--- config.mk ---
export PLATFORM = asap7
export DESIGN_NAME = ame_num_normal_pipe
export DESIGN_NICKNAME = d
export VERILOG_FILES = /design/src/rtl/ame_num_normal_pipe.sv
export SDC_FILE = /design/constraint.sdc
export NUM_CORES = 2
export LEC_CHECK = 0
export BUFFER_PORTS_ARGS = -buffer_cell BUFx4_ASAP7_75t_R
export CAP_MARGIN = 20
export CORE_MARGIN = 1
export CORE_UTILIZATION = 45
export CORNER = WC
export DETAILED_ROUTE_END_ITERATION = 10
export GPL_ROUTABILITY_DRIVEN = 0
export HOLD_SLACK_MARGIN = 8.0
export PLACE_DENSITY = 0.66
export REMOVE_ABC_BUFFERS = 1
export SETUP_SLACK_MARGIN = 5.0
export SYNTH_ARGS = -nofsm -noshare
export SYNTH_HDL_FRONTEND = slang
export SYNTH_SLANG_ARGS = --single-unit
--- constraint.sdc ---
# times in ps, capacitances in fF
create_clock -name clk_i -period 1429 [get_ports clk_i]
set_input_delay 285.8 -clock clk_i [delete_from_list [all_inputs] [get_ports clk_i]]
set_output_delay 285.8 -clock clk_i [all_outputs]
set_load 0.5 [all_outputs]
--- src/rtl/ame_num_normal_pipe.sv ---
// Multi-lane approximate-magnitude normaliser: shifts each lane right by the MSB index
// of its approximation word, with optional half-up rounding, sign and zero flag.
module ame_num_normal_pipe #(
  parameter int DATA_BITS  = 64,
  parameter int LANES      = 4,
  parameter int SHIFT_BITS = $clog2(DATA_BITS)
) (
  input  logic                          clk_i,
  input  logic                          rst_i,
  input  logic                          s_valid_i,
  output logic                          s_ready_o,
  input  logic                          s_round_i,
  input  logic [LANES*DATA_BITS-1:0]    s_approx_i,
  input  logic [LANES-1:0]              s_sign_i,
  input  logic [LANES*DATA_BITS-1:0]    s_data_i,
  output logic                          m_valid_o,
  input  logic                          m_ready_i,
  output logic [LANES*DATA_BITS-1:0]    m_data_o,
  output logic [LANES-1:0]              m_zero_o,
  output logic [LANES*SHIFT_BITS-1:0]   m_shift_o
);

  function automatic logic [SHIFT_BITS-1:0] msb_idx(input logic [DATA_BITS-1:0] a);
    logic [SHIFT_BITS-1:0] k;
    k = '0;
    for (int i = 0; i < DATA_BITS; i++)
      if (a[i]) k = SHIFT_BITS'(i);
    return k;
  endfunction

  function automatic logic [DATA_BITS-1:0] round_half_up(input logic [DATA_BITS-1:0] r,
                                                         input logic rbit, input logic en);
    return en ? r + DATA_BITS'(rbit) : r;
  endfunction

  function automatic logic signed [DATA_BITS-1:0] apply_sign(input logic [DATA_BITS-1:0] r,
                                                             input logic neg);
    logic signed [DATA_BITS-1:0] s;
    s = $signed(r);
    return neg ? -s : s;
  endfunction

  logic                  vld_p1, vld_p2, load_p1, load_p2;
  logic                  round_p1;
  logic [SHIFT_BITS-1:0] k_p0    [LANES];
  logic                  zero_p0 [LANES];
  logic                  rbit_p0 [LANES];
  logic [SHIFT_BITS-1:0] k_p1    [LANES];
  logic                  zero_p1 [LANES];
  logic                  rbit_p1 [LANES];
  logic                  sign_p1 [LANES];
  logic [DATA_BITS-1:0]  data_p1 [LANES];
  logic signed [DATA_BITS-1:0] res_p1 [LANES];
  logic signed [DATA_BITS-1:0] data_p2 [LANES];
  logic [SHIFT_BITS-1:0] shift_p2 [LANES];
  logic                  zero_p2  [LANES];

  assign s_ready_o = ~vld_p1 | ~vld_p2 | m_ready_i;
  assign load_p1   = s_valid_i & s_ready_o;
  assign load_p2   = vld_p1 & (~vld_p2 | m_ready_i);
  assign m_valid_o = vld_p2;

  // Stage 0 -> 1: priority encode and capture the bit just below the shift point
  always_comb begin
    for (int l = 0; l < LANES; l++) begin
      logic [DATA_BITS-1:0]  a, d;
      logic [SHIFT_BITS-1:0] km1;
      a          = s_approx_i[l*DATA_BITS +: DATA_BITS];
      d          = s_data_i[l*DATA_BITS +: DATA_BITS];
      k_p0[l]    = msb_idx(a);
      zero_p0[l] = ~|a;
      km1        = k_p0[l] - SHIFT_BITS'(1);
      rbit_p0[l] = (k_p0[l] != '0) ? d[km1] : 1'b0;
    end
  end

  always_ff @(posedge clk_i) begin
    if (rst_i) begin
      vld_p1   <= 1'b0;
      round_p1 <= 1'b0;
      for (int l = 0; l < LANES; l++) begin
        k_p1[l]    <= '0;
        zero_p1[l] <= 1'b0;
        rbit_p1[l] <= 1'b0;
        sign_p1[l] <= 1'b0;
        data_p1[l] <= '0;
      end
    end else if (load_p1) begin
      vld_p1   <= 1'b1;
      round_p1 <= s_round_i;
      for (int l = 0; l < LANES; l++) begin
        k_p1[l]    <= k_p0[l];
        zero_p1[l] <= zero_p0[l];
        rbit_p1[l] <= rbit_p0[l];
        sign_p1[l] <= s_sign_i[l];
        data_p1[l] <= s_data_i[l*DATA_BITS +: DATA_BITS];
      end
    end else if (load_p2) begin
      vld_p1 <= 1'b0;
    end
  end

  // Stage 1 -> 2: shift, round, zero override, then negate
  always_comb begin
    for (int l = 0; l < LANES; l++) begin
      logic [DATA_BITS-1:0] r;
      r = data_p1[l] >> k_p1[l];
      r = round_half_up(r, rbit_p1[l], round_p1);
      if (zero_p1[l]) r = '0;
      res_p1[l] = apply_sign(r, sign_p1[l]);
    end
  end

  always_ff @(posedge clk_i) begin
    if (rst_i) begin
      vld_p2 <= 1'b0;
      for (int l = 0; l < LANES; l++) begin
        data_p2[l]  <= '0;
        shift_p2[l] <= '0;
        zero_p2[l]  <= 1'b0;
      end
    end else if (load_p2) begin
      vld_p2 <= 1'b1;
      for (int l = 0; l < LANES; l++) begin
        data_p2[l]  <= res_p1[l];
        shift_p2[l] <= k_p1[l];
        zero_p2[l]  <= zero_p1[l];
      end
    end else if (m_ready_i) begin
      vld_p2 <= 1'b0;
    end
  end

  always_comb begin
    m_data_o  = '0;
    m_zero_o  = '0;
    m_shift_o = '0;
    for (int l = 0; l < LANES; l++) begin
      m_data_o[l*DATA_BITS +: DATA_BITS]    = data_p2[l];
      m_zero_o[l]                           = zero_p2[l];
      m_shift_o[l*SHIFT_BITS +: SHIFT_BITS] = shift_p2[l];
    end
  end

endmodule

Word-level counts from Yosys, hierarchy flattened. Memories as Yosys holds them, arrays and structs flattened. Index checks and enable logic that the tools add are counted. Widths: inputs -> output; s select.

$add $sub $neg: 12. Multiply operators: 0. Div/mod/pow operators: 0. $lt $le $gt $ge: 4. Eq/ne operators: 0. Shift-type cells: 4. Mux-type cells: 320. Bitwise gates (word level): 39. Reduce and logical (&&, ||, !) cells: 14.

Operator list (number): $mux 6 (256); $mux 64 (20); $add 64x1->64 (4); $neg 64->64 (4); $reduce_or 64->1 (4); $shr 64x6->64 (4); $mux 1 (40); $or 1x1->1 (35); $lt 6x7->1 const B (4); $bmux 1 s6 (4); $reduce_bool 6->1 (4); $sub 6x1->6 const B (4); $logic_not 1->1 (4); $reduce_bool 2->1 (2); $and 1x1->1 (2); $not 1->1 (2).

Register bits after elaboration: 3. Bits in latches: 0. Bits in writable memories: 576. Memory bits (read-only): 0. Output and inout port bits: 286. Memories kept: 8.

Memories: data_p1 (words 4, bits a word 64, rd ports 4, clocked after memory_dff 0, wr ports 4, line 52) `logic [DATA_BITS-1:0] data_p1 [LANES];`; data_p2 (words 4, bits a word 64, rd ports 4, clocked after memory_dff 0, wr ports 4, line 54) `logic signed [DATA_BITS-1:0] data_p2 [LANES];`; k_p1 (words 4, bits a word 6, rd ports 4, clocked after memory_dff 0, wr ports 4, line 48) `logic [SHIFT_BITS-1:0] k_p1 [LANES];`; shift_p2 (words 4, bits a word 6, rd ports 4, clocked after memory_dff 0, wr ports 4, line 55) `logic [SHIFT_BITS-1:0] shift_p2 [LANES];`; rbit_p1 (words 4, bits a word 1, rd ports 4, clocked after memory_dff 0, wr ports 4, line 50) `logic rbit_p1 [LANES];`; sign_p1 (words 4, bits a word 1, rd ports 4, clocked after memory_dff 0, wr ports 4, line 51) `logic sign_p1 [LANES];`; +2 memories.

Depth between registers and ports, before layout.
Depth after elaboration: 68. Mapped depth: 28. Depth with buffers taken out: 20.

Worst setup path before layout. No wires, ideal clock.

Path type: flip-flop to flip-flop. Start point: mem k_p1[2][0] in the netlist's numbering. End point: mem data_p2[2][56]. Library setup time: 29.8 ps. Arrival time: 1274.4 ps. Data required time: 1399.2 ps. Setup slack: 124.8 ps. Stages on the path, launching flop included: 25. Cell sequence: DFFHQNx1 -> INVx1 -> BUFx3 -> BUFx2 -> OA211x2 -> OR3x1 -> OA211x2 -> OA21x2 -> OAI21x1 -> AOI221x1 -> NAND3x1 -> XNOR2x2 -> AO211x2 -> OR5x1 -> OR5x1 -> OR2x2 -> BUFx6f -> NOR2x2 -> AND3x4 -> AND5x2 -> AND3x1 -> BUFx6f -> AO21x1 -> XNOR2x2 -> OAI22x1.

RTL lines (line): from (decl) (48); to (decl) (54).

==> summary.txt <==
Run status
  • Outcome: completed

Timing
  • Final worst slack: 36.4 ps
  • Min cycle time layout: 1393 ps
  • Skew final: 14.2 ps
  • Min Hold Slack: 77.0 ps
  • Setup tns final: 0 ps
  • Fin. Hold Viols: 0
  • Setup-failing EPs final: 0
  • RSZ-0062 raised after global routing: false
  • Worst-margin pin slew: 282 ps
  • Max Clock Freq: ~720 MHz
  • Slew HR: 11.9%
  • Final period utilization: between 90 and 100%
  • Max-slew violation count: 0

Setup path
  • Crit Reg-Reg Endpoint: data_p2[2][63]
  • Crit. Startpoint: k_p1[2][0]
  • Crit path max fanout: 65
  • Worst-case reg-to-reg path depth: 21
  • R2r setup slk: 36 ps
  • Worst r2r src: k_p1[2][0]
  • Worst Path Arrival: 1493 ps
  • Worst Path Required: 1530 ps
  • Critical setup path kind: reg2reg
  • Worst setup EP type: register
  • Startpoint types: register

Power and ir drop
  • Pint: between 1 and 1.5 mW
  • Comb power frac: 47.6%
  • Peak supply drop: 1290 µV
  • Sequential power share: between 20% and 30%
  • Pwr per Cell Area: 1630 nW/µm²
  • Overall power: around 1.6 mW
  • Psw: 0.526 mW
  • Sw frac: roughly 33%
  • LEAKAGE: 12,000 nW
  • Clock share of power: 25.1%

Worst hold path
  • HP Class: reg2reg
  • Hold wc startpoint: data_p2[0][36]
  • Hold path endpoint: data_p2[0][36]
  • Hold Path Depth: 1

Final layout
  • Antenna Cells: 0
  • Register area: 169 µm²
  • Fillers: 10,300
  • Share of layout cells above drive strength 1: 37.5%
  • Synthesis-to-finish area growth: 9.85%
  • Fin nets: around 8,700
  • Multi-input gate area: 632 µm²
  • Finished Cell Area: 966 µm²

GRT
  • Vias in the first global route: 65,600
  • GRT Residual Overflow: 0
  • Tot GR Track Use: ~14%
  • Pin count of the biggest net entering global routing: 92
  • First-pass GRT wire length: 38,700 µm

Floorplanning
  • IO Count: about 810
  • Die area: 2130 µm²
  • DIE WIDTH: 46.2 µm
  • Core Region: 1940 µm²
  • Die Ht: 46.2 µm
  • Initial Util: between 40 and 50%
  • Site Rows: 163

Synth
  • YS warnings: 1
  • Synth Register Bits: 579
  • Sequential fraction of the synthesis area: 19.2%
  • Area leader, netlist: DFFHQNx1
  • Synth cell count leaders: INVx1 (782), OR3x1 (779), AND3x1 (646)
  • Most common cell in the netlist: INVx1
  • Synth top area cells: DFFHQNx1 (19%), OA211x2 (8.1%), OR3x1 (7.8%), AO22x1 (7.6%), AND3x1 (6.4%)
  • Syn_area_per_cell: 0.113 µm²
  • Post-Synthesis Cells: around 7,800
  • Synth unique cells: 50
  • Ys async rst share: 0%
  • Cell Area, Synth: ~880 µm²
  • Top cell type's share of synthesized area: 19.2%
  • Main flop type after synthesis: DFFHQNx1

Run
  • Total of max-cap violations: 0

Place
  • Input/output buffers: slightly above 800
  • HPWL after DPL: 21,900 µm
  • Worst slack, placed: 5.81 ps
  • Placed instance area: around 940 µm²

CTS
  • Root buf cell: BUFx16f
  • # hold bufs at CTS: 0
  • Clock net sink count: 579
  • CTS tree: built
  • Bufs on Longest Clock Path: 3
  • Clock slew at reported path FFs: approximately 20 ps
  • Cts bufs inserted: 38
  • Clock Latency Late Sink: 128 ps
  • CTS H-tree lvls: 2

Drt
  • Drt wl/cell: 3.12 µm
  • M2 wire length: 9840 µm
  • Vias/cell: 8.98
  • Detail Route M4 WL: 3750 µm
  • DRC: 0
  • Initial DRC Count: 2,335
  • WL final: 26,900 µm
  • Detail Route M3 WL: 12,400 µm
  • DRT Pass-1 Iters: 5
  • Vias: 77,300
  • Routed Antenna Nets: 0
worst max-delay path by stage:
stage | to | slack (ps) | cells past startpoint
after global routing | data_p2[2][63] | 8 | 22
after global placement | data_p2[2][63] | 23 | 22
final | data_p2[2][63] | 36 | 21
after detailed placement | data_p2[2][63] | 6 | 22
after CTS | data_p2[1][62] | 31 | 22
after floorplan | data_p2[2][63] | -797 | 19
repair_timing:
item	in CTS	in global routing
endpoints found under the setup margin	1	28
setup buffers	2	2
resized for setup	1	10
pin swaps	1	1
kinds of logic after synthesis:
| logic type | after synthesis | synth area share (%) |
|---|---|---|
| AND/OR/NAND/NOR | 3088 | 32.3 |
| XOR/XNOR | 460 | 8.41 |
| AO/OA/AOI/OAI | 2266 | 31.1 |
| buffers and inverters | 1376 | 8.92 |
| flip-flops | 579 | 19.2 |
| adder cells (fa/ha/maj) | 5 | 0.0746 |
routing by layer:
layer / GRT usage, % / up-vias / share of wire (%)
M7: 0.103 / - / 0.086
M6: 0.0172 / 6 / 0.059
M5: 2.85 / 16 / 3.2
M4: 5.58 / 791 / 14
M3: 27.7 / 5780 / 46
M2: 33.5 / 41900 / 37
M1: - / 28900 / -
metrics by stage:
step / cells / utilization [%]
finish: 8609 / 49.7
CTS: 8607 / 49.7
detailed placement: 8536 / 48.6
global route: 8609 / 49.7
global placement: 8536 / 48.6
floorplan: 7180 / -
power groups by stage:
stage               logic, mW  registers, mW  clock network, mW
floorplan               0.585          0.466                  0
global placement        0.735          0.443                  0
detailed placement      0.739          0.443                  0
CTS                     0.740          0.432              0.399
global route            0.776          0.432              0.412
finish                  0.750          0.431              0.395
flip-flops by register name, summed over array words and instances (netlist names):
register and flops:
shift_p2 24, zero_p1 4, data_p1 256, vld_p1 1, sign_p1 4, zero_p2 4
data_p2 256, rbit_p1 4, m_valid_o 1, k_p1 24, round_p1 1
critical path: stages (launching register included):
cell and delay (ps):
DFFHQNx2 99, BUFx6f 53, OA211x2 97, OR3x1 50, OA211x2 59, AOI211x1 39, OR3x1 48, AOI221x1 50
BUFx2 58, OR4x1 63, AO31x2 42, AO211x2 48, OR5x1 98, OR5x1 96, OR2x2 60, NOR2x2 37
AND3x4 57, AND5x2 69, AND3x2 72, AND3x2 62, AND4x1 48, OR3x2 26
area by class of cell:
| cell class | instances | share of cell area, % |
|---|---|---|
| clock buffer | 60 | 2.08 |
| multi-input combinational | 5819 | 65.4 |
| timing repair buffer | 952 | 9.98 |
| sequential | 579 | 17.5 |
| inverter | 782 | 3.59 |
| clock inverter | 9 | 0.130 |
| tap | 408 | 1.23 |
cells in the final DEF (no fill, tap or decap), types with 28 or more instances in the layout:
cell type    n
OR3x1      779
OA22x2      30
NAND2x1    481
OR4x1       60
XOR2x2     162
OA211x2    613
AND3x1     644
BUFx24      38
XNOR2x2    289
OA21x2     211
OR2x2      191
BUFx4      807
AO21x1     446
NOR2x1     221
DFFHQNx1   548
INVx1      758
BUFx6f      28
NAND3x1     39
AO22x1     507
AO32x1      89
NOR3x1      67
AOI211x1    48
AND2x2     367
OA31x2      28
BUFx2       82
AND5x1      58
AND4x1     142
OAI21x1     38
AOI21x1     73
OAI22x1     52
AO211x2     28
(Power assumes the default switching activity.)
